--- config.mk ---
export PLATFORM = ihp-sg13g2
export DESIGN_NAME = irq_ctrl_flat
export DESIGN_NICKNAME = d
export VERILOG_FILES = /design/src/rtl/irq_pkg.sv /design/src/rtl/irq_if.sv /design/src/rtl/irq_edge_detect.sv /design/src/rtl/irq_ctrl.sv /design/src/flat_wrapper.sv
export SDC_FILE = /design/constraint.sdc
export NUM_CORES = 1
export LEC_CHECK = 0
export BUFFER_PORTS_ARGS = -buffer_cell sg13g2_buf_2
export CAP_MARGIN = 30
export CORE_ASPECT_RATIO = 1.5
export CORE_MARGIN = 20
export CORE_UTILIZATION = 30
export DETAILED_ROUTE_END_ITERATION = 6
export HOLD_SLACK_MARGIN = 0.06
export MAX_ROUTING_LAYER = Metal4
export PLACE_DENSITY = 0.57
export SYNTH_ARGS = -nofsm -noshare
export SYNTH_HDL_FRONTEND = slang
export SYNTH_SLANG_ARGS = --single-unit
--- constraint.sdc ---
create_clock -name clk -period 2.5 [get_ports clk]
set_input_delay 0.125 -clock clk [delete_from_list [all_inputs] [get_ports clk]]
set_output_delay 0.125 -clock clk [all_outputs]
set_load 0.01 [all_outputs]
--- src/rtl/irq_pkg.sv ---
// Shared types and constants for the interrupt aggregation stage.
package irq_pkg;

  localparam logic [31:0] IRQ_VEC_EXT  = 32'h0001_0800;
  localparam logic [31:0] IRQ_VEC_TMR  = 32'h0000_0080;
  localparam logic [31:0] IRQ_VEC_NONE = 32'h0000_0000;

  typedef enum logic [1:0] {
    IDLE,
    FIRE,
    SERVICE
  } irq_state_t;

  typedef enum logic {
    SRC_EXT,
    SRC_TMR
  } irq_src_t;

  // Request encoding presented to the datapath for a granted source.
  function automatic logic [31:0] src_vec(input irq_src_t src);
    return (src == SRC_EXT) ? IRQ_VEC_EXT : IRQ_VEC_TMR;
  endfunction

endpackage

--- src/rtl/irq_if.sv ---
// Signal bundle between interrupt sources / datapath CSR unit and irq_ctrl.
interface irq_if #(
  parameter int width = 32
);
  logic             timer_tick;
  logic             uart_tx_irq;
  logic             uart_rx_irq;
  logic             mstatus_mie;
  logic             mie_mtie;
  logic             mie_meie;
  logic             irq_ack;
  logic             is_mret;
  logic [width-1:0] irq_vec;
  logic [1:0]       irq_pending;
  logic             in_service;
  logic [7:0]       tmr_overrun;

  modport master (
    output timer_tick, uart_tx_irq, uart_rx_irq, mstatus_mie, mie_mtie, mie_meie,
    output irq_ack, is_mret,
    input  irq_vec, irq_pending, in_service, tmr_overrun
  );

  modport slave (
    input  timer_tick, uart_tx_irq, uart_rx_irq, mstatus_mie, mie_mtie, mie_meie,
    input  irq_ack, is_mret,
    output irq_vec, irq_pending, in_service, tmr_overrun
  );
endinterface

--- src/rtl/irq_edge_detect.sv ---
// Rising-edge detector for a level source. The first cycle after reset only
// loads the history register, so a level already high at reset release is
// not reported as an edge.
module irq_edge_detect (
  input  logic clk,
  input  logic reset,
  input  logic level_i,
  output logic rise_o
);

  logic prev_q;
  logic armed_q;

  // Track the previous level and arm once the history is valid.
  always_ff @(posedge clk or posedge reset) begin
    if (reset) begin
      prev_q  <= 1'b0;
      armed_q <= 1'b0;
    end else begin
      prev_q  <= level_i;
      armed_q <= 1'b1;
    end
  end

  assign rise_o = armed_q & level_i & ~prev_q;

endmodule

--- src/rtl/irq_ctrl.sv ---
// Interrupt aggregation: pending latches for the UART edge and timer tick,
// saturating timer overrun counter, and a one-at-a-time request FSM.
//
// state   | meaning
// IDLE    | no request outstanding, waiting for an eligible pending source
// FIRE    | irq_vec driven for the granted source, waiting for irq_ack
// SERVICE | handler running, waiting for mret
module irq_ctrl
  import irq_pkg::*;
#(
  parameter int width = 32
) (
  input logic  clk,
  input logic  reset,
  irq_if.slave bus
);

  logic ext_level;
  logic ext_rise;

  assign ext_level = bus.uart_tx_irq | bus.uart_rx_irq;

  irq_edge_detect u_edge (
    .clk     (clk),
    .reset   (reset),
    .level_i (ext_level),
    .rise_o  (ext_rise)
  );

  irq_state_t       state_q;
  irq_src_t         grant_q;
  irq_src_t         next_src;
  logic [width-1:0] irq_vec_q;
  logic             in_service_q;
  logic             pend_ext_q, pend_ext_d;
  logic             pend_tmr_q, pend_tmr_d;
  logic [7:0]       ovr_q, ovr_d;
  logic             want_ext, want_tmr, eligible, grant_en;
  logic             ack_take, clr_ext, clr_tmr;

  // Eligibility, grant selection and pending/overrun next-state.
  // A set in the same cycle as an ack-clear keeps the bit set.
  always_comb begin
    want_ext   = pend_ext_q & bus.mie_meie;
    want_tmr   = pend_tmr_q & bus.mie_mtie;
    eligible   = bus.mstatus_mie & (want_ext | want_tmr);
    next_src   = want_ext ? SRC_EXT : SRC_TMR;
    grant_en   = bus.mstatus_mie &
                 ((grant_q == SRC_EXT) ? bus.mie_meie : bus.mie_mtie);
    ack_take   = (state_q == FIRE) & bus.irq_ack;
    clr_ext    = ack_take & (grant_q == SRC_EXT);
    clr_tmr    = ack_take & (grant_q == SRC_TMR);
    pend_ext_d = ext_rise | (pend_ext_q & ~clr_ext);
    pend_tmr_d = bus.timer_tick | (pend_tmr_q & ~clr_tmr);
    ovr_d      = ovr_q;
    if (bus.timer_tick && pend_tmr_q && (ovr_q != 8'hFF)) begin
      ovr_d = ovr_q + 8'd1;
    end
  end

  // Pending bits and timer overrun counter.
  always_ff @(posedge clk or posedge reset) begin
    if (reset) begin
      pend_ext_q <= 1'b0;
      pend_tmr_q <= 1'b0;
      ovr_q      <= 8'd0;
    end else begin
      pend_ext_q <= pend_ext_d;
      pend_tmr_q <= pend_tmr_d;
      ovr_q      <= ovr_d;
    end
  end

  // Request FSM with registered irq_vec and in_service.
  always_ff @(posedge clk or posedge reset) begin
    if (reset) begin
      state_q      <= IDLE;
      grant_q      <= SRC_EXT;
      irq_vec_q    <= '0;
      in_service_q <= 1'b0;
    end else begin
      case (state_q)
        IDLE: begin
          if (eligible) begin
            state_q   <= FIRE;
            grant_q   <= next_src;
            irq_vec_q <= width'(src_vec(next_src));
          end
        end
        FIRE: begin
          if (bus.irq_ack) begin
            state_q      <= SERVICE;
            irq_vec_q    <= width'(IRQ_VEC_NONE);
            in_service_q <= 1'b1;
          end else if (!grant_en) begin
            state_q   <= IDLE;
            irq_vec_q <= width'(IRQ_VEC_NONE);
          end
        end
        SERVICE: begin
          if (bus.is_mret) begin
            state_q      <= IDLE;
            in_service_q <= 1'b0;
          end
        end
        default: begin
          state_q      <= IDLE;
          irq_vec_q    <= '0;
          in_service_q <= 1'b0;
        end
      endcase
    end
  end

  assign bus.irq_vec     = irq_vec_q;
  assign bus.irq_pending = {pend_ext_q, pend_tmr_q};
  assign bus.in_service  = in_service_q;
  assign bus.tmr_overrun = ovr_q;

endmodule

--- src/flat_wrapper.sv ---
// flat-port wrapper written by rule: the top's interface ports become plain ports
module irq_ctrl_flat import irq_pkg::*;
#(
  parameter int width = 32
)
  (clk, reset, bus_timer_tick, bus_uart_tx_irq, bus_uart_rx_irq, bus_mstatus_mie, bus_mie_mtie, bus_mie_meie, bus_irq_ack, bus_is_mret, bus_irq_vec, bus_irq_pending, bus_in_service, bus_tmr_overrun);
  irq_if #(.width(width)) bus_i ();
  input logic clk;
  input logic reset;
  input wire logic [$bits(bus_i.timer_tick)-1:0] bus_timer_tick;
  input wire logic [$bits(bus_i.uart_tx_irq)-1:0] bus_uart_tx_irq;
  input wire logic [$bits(bus_i.uart_rx_irq)-1:0] bus_uart_rx_irq;
  input wire logic [$bits(bus_i.mstatus_mie)-1:0] bus_mstatus_mie;
  input wire logic [$bits(bus_i.mie_mtie)-1:0] bus_mie_mtie;
  input wire logic [$bits(bus_i.mie_meie)-1:0] bus_mie_meie;
  input wire logic [$bits(bus_i.irq_ack)-1:0] bus_irq_ack;
  input wire logic [$bits(bus_i.is_mret)-1:0] bus_is_mret;
  output wire logic [$bits(bus_i.irq_vec)-1:0] bus_irq_vec;
  output wire logic [$bits(bus_i.irq_pending)-1:0] bus_irq_pending;
  output wire logic [$bits(bus_i.in_service)-1:0] bus_in_service;
  output wire logic [$bits(bus_i.tmr_overrun)-1:0] bus_tmr_overrun;
  assign bus_i.timer_tick = bus_timer_tick;
  assign bus_i.uart_tx_irq = bus_uart_tx_irq;
  assign bus_i.uart_rx_irq = bus_uart_rx_irq;
  assign bus_i.mstatus_mie = bus_mstatus_mie;
  assign bus_i.mie_mtie = bus_mie_mtie;
  assign bus_i.mie_meie = bus_mie_meie;
  assign bus_i.irq_ack = bus_irq_ack;
  assign bus_i.is_mret = bus_is_mret;
  assign bus_irq_vec = bus_i.irq_vec;
  assign bus_irq_pending = bus_i.irq_pending;
  assign bus_in_service = bus_i.in_service;
  assign bus_tmr_overrun = bus_i.tmr_overrun;
  irq_ctrl #(.width(width)) u_core (.clk(clk), .reset(reset), .bus(bus_i));
endmodule
==> flow_summary.json, run 1 <==
{
  "yosysUniqueCellTypes": 24,
  "synth-main-ff-cell": "dfrbpq_1",
  "synth_compound_area_share_pct": 9.584,
  "r2r-end": "u_core.bus.tmr_overrun[6]",
  "cpMaxStageDelayCell": "and4_2",
  "fin_crit_ns": 0.9620,
  "hp-class": "in2reg",
  "port_buffers": 23,
  "metal2_length_mm": 1.798,
  "drtIter0Drc": 24,
  "dp_hpwl_mm": 2.941,
  "fin_util_pct": 36.27,
  "power_density_mw_per_mm2": 476.5,
  "area_delta_synth_final_pct": 15.77,
  "worst-path-max-fanout": 7,
  "route.vias.total": 737,
  "clk_latency_ns": 0.19,
  "relSlewSlack_pct": 90.66,
  "post_synth_instance_area_mm2": 0.001760,
  "drt_pass1_iterations": 4,
  "metal3_length_mm": 1.740,
  "grt_pass1_vias": 793,
  "place.gp.congestion": 0.6970,
  "critical_path_arrival_ns": 1.04,
  "rr_worst_depth": 3,
  "wl_per_cell_um": 24.94,
  "yosysTopAreaCell": "dfrbpq_1",
  "cp-end-kind": "register",
  "wl_metal4_um": 28,
  "synth.avg_cell_area_um2": 15.30,
  "fin_ws_ns": 1.538,
  "cp.required_ns": 2.57,
  "postRouteAntennaNets": 0,
  "cp.depth": 3,
  "ios": 53,
  "clock_sinks": 18,
  "drive_gt1_share_pct": 20.28,
  "drv_fanout": 0,
  "dp.cells": 136,
  "rsz0062_at_grt": "false",
  "initial_core_util_pct": 31.33,
  "overflow": 0,
  "netlist_instances": 115,
  "antenna_found_initial": 0,
  "setup_viol": 0,
  "rrSetupSlack_ns": 1.54,
  "synthTopCellsByCount": "buf_1 (32), dfrbpq_1 (18), a21oi_1 (7)",
  "cts_hold_buf": 0,
  "crit_family": "simple AND/OR/NAND/NOR gates",
  "grt_pass1_wl_mm": 5.349,
  "detailedPlace.worstSlack_ns": 1.550,
  "stdcell_count": 143,
  "ys_seq_area_share_pct": 50.11,
  "grtUsageTotal_pct": 5.375,
  "yosysMostFrequentCell": "buf_1",
  "via_per_inst": 5.154,
  "cts_made_buffers": 5,
  "wirelength_mm": 3.566,
  "endpoint": "u_core.bus.tmr_overrun[6]",
  "die_y_um": 133.8,
  "drv_slew": 0,
  "die_w_um": 102.5,
  "synth_warnings": 1,
  "tightest_slew_ns": 0.2341,
  "n_antenna_cell": 0,
  "critPathBufInv": 0,
  "synth_top_area_share_pct": 50.11,
  "status": "completed",
  "max_cap_violations": 0,
  "cts_setup_buffers": 0,
  "core-area_mm2": 0.005617,
  "clk_pin_slew_worst_paths_ns": 0.04,
  "synth_comb_area_leader": "simple AND/OR/NAND/NOR gates",
  "cts_root_buf": "buf_4",
  "tns_ns": 0,
  "startpoint_type": "register",
  "synth_seq_cells": 18,
  "fmax_mhz": 1040,
  "vdd_drop_max_mv": 2.131,
  "fin_crit_sh_pct": 38.48,
  "grt_max_degree": 9,
  "taps": 0,
  "crit_type": "reg2reg",
  "num-nets-final": 153,
  "path_cells": "and4_2, and4_1, mux2_1",
  "drc": 0,
  "clock_path_buffers": 2,
  "fillers": 382,
  "leakage_nw": 227.6,
  "synth_xor_xnor_area_share_pct": 0,
  "startpoint": "u_core.pend_tmr_q",
  "worst_clock_skew_ns": 0.004349,
  "synthSimpleGateAreaFrac_pct": 20.62,
  "cts-htree-levels": 2,
  "postCtsResizedCells": 0,
  "synth_area_leaders": "dfrbpq_1 (50%), buf_1 (13%), mux2_1 (4.1%)",
  "r2r-start": "u_core.pend_tmr_q",
  "fp.dieArea_mm2": 0.01372,
  "row_count": 24,
  "final_hold_viol_count": 0,
  "muxShareOfSynthArea_pct": 4.124,
  "cts_tree": "built",
  "critical-path-max-stage-delay_ns": 0.25
}
[how the worst min path moves through the flow]
stage | depth (start not counted) | startpoint | end
after floorplan | 1 | bus_timer_tick | u_core.pend_tmr_q
after global placement | 2 | u_core.u_edge.armed_q | u_core.pend_ext_q
after detailed placement | 2 | u_core.u_edge.armed_q | u_core.pend_ext_q
after CTS | 2 | bus_timer_tick | u_core.pend_tmr_q
after global routing | 2 | bus_uart_rx_irq | u_core.u_edge.prev_q
final | 2 | bus_uart_rx_irq | u_core.u_edge.prev_q
[sequential cells by signal, summed over array words and instances, names as in the netlist]
register and flops:
u_core.bus.tmr_overrun 8, u_core.bus.irq_vec 2, u_core.state_q 2, u_core.bus.in_service 1
u_core.grant_q 1, u_core.pend_ext_q 1, u_core.pend_tmr_q 1, u_core.u_edge.armed_q 1
u_core.u_edge.prev_q 1
[where the power goes]
| group | internal, mW | switching, mW |
|---|---|---|
| clock | 0.0758 | 0.0688 |
| sequential | 0.525 | 0.0666 |
| combinational | 0.115 | 0.119 |
| total | 0.716 | 0.254 |
[final cells by class]
class / instances / area (um^2) / share of cell area (%)
Clock buffer: 5 / 72.58 / 3.562
Clock inverter: 2 / 10.89 / 0.5343
Inverter: 5 / 27.22 / 1.336
Multi-Input combinational cell: 58 / 604.2 / 29.65
Sequential cell: 18 / 881.8 / 43.28
Tie cell: 30 / 217.7 / 10.69
Timing Repair Buffer: 25 / 223.2 / 10.95
[placed cells by master (no fill, tap or decap)]
| cell type | synthesis | layout |
|---|---|---|
| a21o_1 | 3 | 3 |
| a21oi_1 | 7 | 7 |
| a22oi_1 | 2 | 2 |
| and2_1 | 3 | 3 |
| and3_1 | 2 | 2 |
| and4_1 | 3 | 3 |
| and4_2 | 1 | 1 |
| buf_1 | 32 | 2 |
| buf_2 | 0 | 23 |
| buf_4 | 0 | 5 |
| dfrbpq_1 | 18 | 18 |
| inv_1 | 5 | 7 |
| mux2_1 | 4 | 4 |
| nand2_1 | 6 | 6 |
| nand2b_1 | 6 | 6 |
| nand3_1 | 3 | 3 |
| nand3b_1 | 2 | 2 |
| nand4_1 | 1 | 1 |
| nor2_1 | 3 | 3 |
| nor2b_1 | 2 | 2 |
| nor3_1 | 3 | 3 |
| o21ai_1 | 5 | 5 |
| or2_1 | 1 | 1 |
| or3_1 | 1 | 1 |
| tiehi | 1 | 1 |
| tielo | 1 | 29 |
[kinds of logic after synthesis]
kind of cell | count (synthesis)
AND/OR/NAND/NOR | 37
buffers and inverters | 37
flip-flops | 18
AO/OA/AOI/OAI | 17
multiplexers | 4
other | 2
[per-stage QoR]
stage | hold slack (ns) | instance area [um^2] | power, mW
6_report | 0.1190 | 2038 | 0.9708
5_1_grt | 0.1138 | 2038 | 1.024
4_1_cts | 0.1166 | 2038 | 0.9756
3_5_place_dp | 0.2786 | 1954 | 0.8306
3_3_place_gp | 0.2742 | 1954 | 0.8280
2_1_floorplan | 0.2218 | 1963 | 0.7291
[layer usage]
layer / part of all wire [%] / track usage, % / vias up
Metal3: 49 / 6.381 / 6
Metal2: 50 / 9.355 / 337
Metal1: - / - / 394
Metal4: 0.79 / 0 / 0
Metal5: 0 / - / -
(Power assumes the default switching activity.)
==> run 2: changes to the inputs <==
==> constraint.sdc (replaced) <==
create_clock -name clk -period 1 [get_ports clk]
set_input_delay 0.05 -clock clk [delete_from_list [all_inputs] [get_ports clk]]
set_output_delay 0.05 -clock clk [all_outputs]
set_load 0.01 [all_outputs]
==> flow_summary.json, run 2 (same netlist as run 1, synthesis figures left out) <==
{
  "route.vias.total": 773,
  "fin_ws_ns": 0.07778,
  "drv_slew": 0,
  "fmax_mhz": 1084,
  "grtUsageTotal_pct": 5.514,
  "crit_family": "simple AND/OR/NAND/NOR gates",
  "setup_viol": 0,
  "postRouteAntennaNets": 0,
  "hp-class": "in2reg",
  "leakage_nw": 224.2,
  "tns_ns": 0,
  "path_cells": "and4_2, and4_1, mux2_1",
  "clock_path_buffers": 2,
  "hold-worst-slack_ns": 0.08066,
  "worst-path-max-fanout": 6,
  "drtIter0Drc": 25,
  "finalPower_mw": 2.434,
  "taps": 0,
  "die_w_um": 102.5,
  "dpl-instance-area_mm2": 0.001961,
  "ios": 53,
  "critical-path-max-stage-delay_ns": 0.23,
  "cts_tree": "built",
  "fp.dieArea_mm2": 0.01372,
  "wirelength_mm": 3.706,
  "postCtsResizedCells": 0,
  "cp.required_ns": 1.07,
  "crit_type": "reg2reg",
  "grt_max_degree": 9,
  "cts_setup_buffers": 0,
  "fin_area_mm2": 0.002094,
  "core-area_mm2": 0.005617,
  "relSlewSlack_pct": 92.11,
  "overflow": 0,
  "dp_hpwl_mm": 3.032,
  "fin_crit_ns": 0.9222,
  "dp.cells": 137,
  "cp-end-kind": "register",
  "startpoint_type": "register",
  "clock_sinks": 18,
  "place.gp.congestion": 0.6996,
  "critical_path_arrival_ns": 0.99,
  "fin_util_pct": 37.27,
  "row_count": 24,
  "wl_per_cell_um": 25.21,
  "worst_clock_skew_ns": 0.002608,
  "max_cap_violations": 0,
  "clk_latency_ns": 0.19,
  "detailedPlace.worstSlack_ns": 0.07877,
  "cts_made_buffers": 5,
  "vdd_drop_max_mv": 13.11,
  "clk_pin_slew_worst_paths_ns": 0.04,
  "drt_pass1_iterations": 4,
  "status": "completed",
  "final_common_cell": "tielo",
  "cts-htree-levels": 2,
  "final_hold_viol_count": 0,
  "critPathBufInv": 0,
  "drive_gt1_share_pct": 19.73,
  "grt_pass1_vias": 797,
  "largest_register_ffs": 8,
  "fin_crit_sh_pct": 92.22,
  "via_per_inst": 5.259,
  "antenna_found_initial": 0,
  "rsz0062_at_grt": "false",
  "layout_common_cells": "tielo (29), buf_2 (23), dfrbpq_1 (18), inv_1 (7), a21oi_1 (7)",
  "power_density_mw_per_mm2": 1162,
  "cts_hold_buf": 3,
  "stdcell_count": 147,
  "num-nets-final": 157,
  "grt_pass1_wl_mm": 5.508,
  "die_y_um": 133.8,
  "tightest_slew_ns": 0.1978,
  "cts_root_buf": "buf_4",
  "drv_fanout": 0,
  "initial_core_util_pct": 31.33,
  "port_buffers": 23,
  "drc": 0,
  "area_delta_synth_final_pct": 18.97,
  "n_antenna_cell": 0,
  "cpMaxStageDelayCell": "and4_2"
}
-- run 2: cell count changes in the layout (fill, tap and decap cells not counted), sizes merged --
cell / change
buf: +1
dlygate4sd3: +3
-- run 2: power breakdown --
group          switching [mW]  total [mW]  internal [mW]
clock network           0.167       0.357          0.189
logic                   0.303       0.599          0.296
registers               0.166        1.48           1.31
-- run 2: tightest hold or removal path, stage by stage --
cell and delay (ns):
buf_2 0.07, a21oi_1 0.08, a21oi_1 0.03
-- run 2: cell type report --
type / count / area [um^2]
fill: 377 / 3524
clock inverter: 2 / 10.89
multi-input combinational: 58 / 604.2
clock buffer: 5 / 72.58
tie: 30 / 217.7
inverter: 5 / 27.22
sequential: 18 / 881.8
timing repair buffer: 29 / 279.4
-- run 2: final timing paths --
kind	start	to	slack [ns]	cells past startpoint
min reg2reg	u_core.u_edge.armed_q	u_core.pend_ext_q	0.29	2
min	bus_timer_tick	u_core.bus.tmr_overrun[0]	0.08	3
min in group asynchronous	reset	u_core.bus.tmr_overrun[6]	0.17	2
max reg2reg	u_core.pend_tmr_q	u_core.bus.tmr_overrun[6]	0.08	3
max in group asynchronous	reset	u_core.state_q[1]	0.56	3
max	u_core.pend_tmr_q	u_core.bus.tmr_overrun[6]	0.08	3
-- run 2: routing by layer --
layer	track usage, %	wire length, um
Metal5	-	0
Metal4	0	15
Metal3	6.250	1753
Metal2	10.01	1937
==> run 3: changes to the inputs <==
--- a/config.mk
+++ b/config.mk
@@ -14,6 +14,7 @@
 export HOLD_SLACK_MARGIN = 0.06
 export MAX_ROUTING_LAYER = Metal4
 export PLACE_DENSITY = 0.57
+export SETUP_SLACK_MARGIN = 0.15
 export SYNTH_ARGS = -nofsm -noshare
 export SYNTH_HDL_FRONTEND = slang
 export SYNTH_SLANG_ARGS = --single-unit
==> flow_summary.json, run 3 (same netlist as run 1, synthesis figures left out) <==
{
  "status": "completed",
  "grtUsageTotal_pct": 5.557,
  "drv_slew": 0,
  "fin_crit_ns": 0.8475,
  "n_antenna_cell": 0,
  "dp_hpwl_mm": 3.084,
  "largest_register_ffs": 8,
  "startpoint_type": "register",
  "cp-end-kind": "register",
  "vdd_drop_max_mv": 5.475,
  "core-area_mm2": 0.005617,
  "fin_ws_ns": 0.1525,
  "rrSetupSlack_ns": 0.15,
  "whs_path_depth": 2,
  "layout_common_cells": "tielo (29), buf_2 (25), dfrbpq_1 (13)",
  "fin_crit_sh_pct": 84.75,
  "max_cap_violations": 0,
  "hold-path-endpoint": "u_core.u_edge.prev_q",
  "final_hold_viol_count": 0,
  "fillers": 383,
  "setup_viol": 0,
  "overflow": 0,
  "taps": 0,
  "cts_root_buf": "buf_4",
  "antenna_found_initial": 0,
  "relSlewSlack_pct": 92.92,
  "drc": 0,
  "drv_fanout": 0,
  "rr_worst_depth": 3,
  "postRouteAntennaNets": 0,
  "initial_core_util_pct": 31.33,
  "worst_clock_skew_ns": 0.003705,
  "critical_path_arrival_ns": 0.92,
  "cts_tree": "built",
  "grt_pass1_wl_mm": 5.594,
  "grt_max_degree": 9,
  "r2r-end": "u_core.bus.tmr_overrun[6]",
  "wirelength_mm": 3.797,
  "finalPower_mw": 2.483,
  "clock_sinks": 18,
  "area_delta_synth_final_pct": 21.55,
  "r2r-start": "u_core.bus.tmr_overrun[0]",
  "die_w_um": 102.5,
  "crit_type": "reg2reg",
  "startpoint": "u_core.bus.tmr_overrun[0]",
  "grt_pass1_vias": 814,
  "cts-htree-levels": 2,
  "rsz0062_at_grt": "true",
  "port_buffers": 23,
  "drive_gt1_share_pct": 25.00,
  "clock_path_buffers": 2,
  "cts_made_buffers": 5,
  "fp.dieArea_mm2": 0.01372,
  "drt_pass1_iterations": 4,
  "cp.required_ns": 1.07,
  "tns_ns": 0,
  "route.vias.total": 776,
  "via_per_inst": 5.105,
  "place.gp.congestion": 0.6869,
  "die_y_um": 133.8,
  "tightest_slew_ns": 0.1776,
  "ios": 53,
  "worst-path-max-fanout": 5,
  "power_density_mw_per_mm2": 1161,
  "clk_pin_slew_worst_paths_ns": 0.04,
  "fmax_mhz": 1180,
  "leakage_nw": 221.1,
  "hp-class": "in2reg",
  "detailedPlace.worstSlack_ns": 0.09648,
  "row_count": 24,
  "num-nets-final": 161,
  "drtIter0Drc": 19,
  "clk_latency_ns": 0.18,
  "wl_per_cell_um": 24.98,
  "hold_start": "bus_uart_tx_irq",
  "final_common_cell": "tielo"
}
[run 3: cell count changes in the layout (fill, tap and decap cells not counted), sizes merged]
cell	previous run	this run
buf	31	37
dlygate4sd3	3	2
[run 3: worst max path at each step]
| stage | to | slack, ns | cells past startpoint |
|---|---|---|---|
| after global placement | u_core.bus.tmr_overrun[6] | 0.12 | 3 |
| final | u_core.bus.tmr_overrun[6] | 0.15 | 3 |
| after detailed placement | u_core.bus.tmr_overrun[6] | 0.1 | 3 |
| after global routing | u_core.bus.irq_vec[7] | 0.13 | 3 |
| after floorplan | u_core.bus.tmr_overrun[6] | 0.16 | 3 |
| after CTS | u_core.bus.tmr_overrun[6] | 0.15 | 3 |
[run 3: timing repair]
item	4_1_cts	5_1_grt
endpoints found under the hold margin	2	0
setup endpoints to repair	4	5
resized for setup	2	3
cloned	0	0
setup buffers	6	0
hold buffers	2	0
pin swaps	1	2
[run 3: layout make-up]
| type | instances | area (um^2) | area share, % |
|---|---|---|---|
| tie cells | 30 | 217.7 | 10.18 |
| flip-flops and latches | 18 | 890.9 | 41.65 |
| clock inverters | 2 | 10.89 | 0.5089 |
| repair buffers | 33 | 303.0 | 14.16 |
| clock buffers | 6 | 79.83 | 3.732 |
| multi-input cells | 58 | 609.6 | 28.50 |
| inverters | 5 | 27.22 | 1.272 |
[run 3: power breakdown]
| group | switching, mW | total (mW) | internal, mW |
|---|---|---|---|
| Clock | 0.162 | 0.363 | 0.201 |
| Sequential | 0.156 | 1.48 | 1.32 |
| Combinational | 0.321 | 0.639 | 0.318 |
| Total | 0.639 | 2.48 | 1.84 |
[run 3: through the flow]
| step | cell area [um^2] | utilization (%) | hold WS, ns | cells |
|---|---|---|---|---|
| after CTS | 2132 | 37.95 | 0.06212 | 152 |
| after detailed placement | 1960 | 34.88 | 0.2358 | 136 |
| after floorplan | 1967 | - | 0.1468 | 143 |
| final | 2139 | 38.08 | 0.06230 | 152 |
| after global routing | 2139 | 38.08 | 0.06494 | 152 |
| after global placement | 1960 | 34.88 | 0.2435 | 136 |
[run 3: routing by layer]
layer | share of wire, % | GRT usage [%] | vias to the layer above | wire [um]
Metal3 | 46 | 6.381 | 17 | 1751
Metal2 | 53 | 9.971 | 347 | 1998
Metal1 | - | - | 412 | -
Metal5 | 0 | - | - | 0
Metal4 | 1.3 | 0 | 0 | 48
[run 3: critical path: stages (launching register included)]
cell and delay [ns]:
dfrbpq_2 0.19, and4_2 0.21, and4_1 0.17, mux2_1 0.16
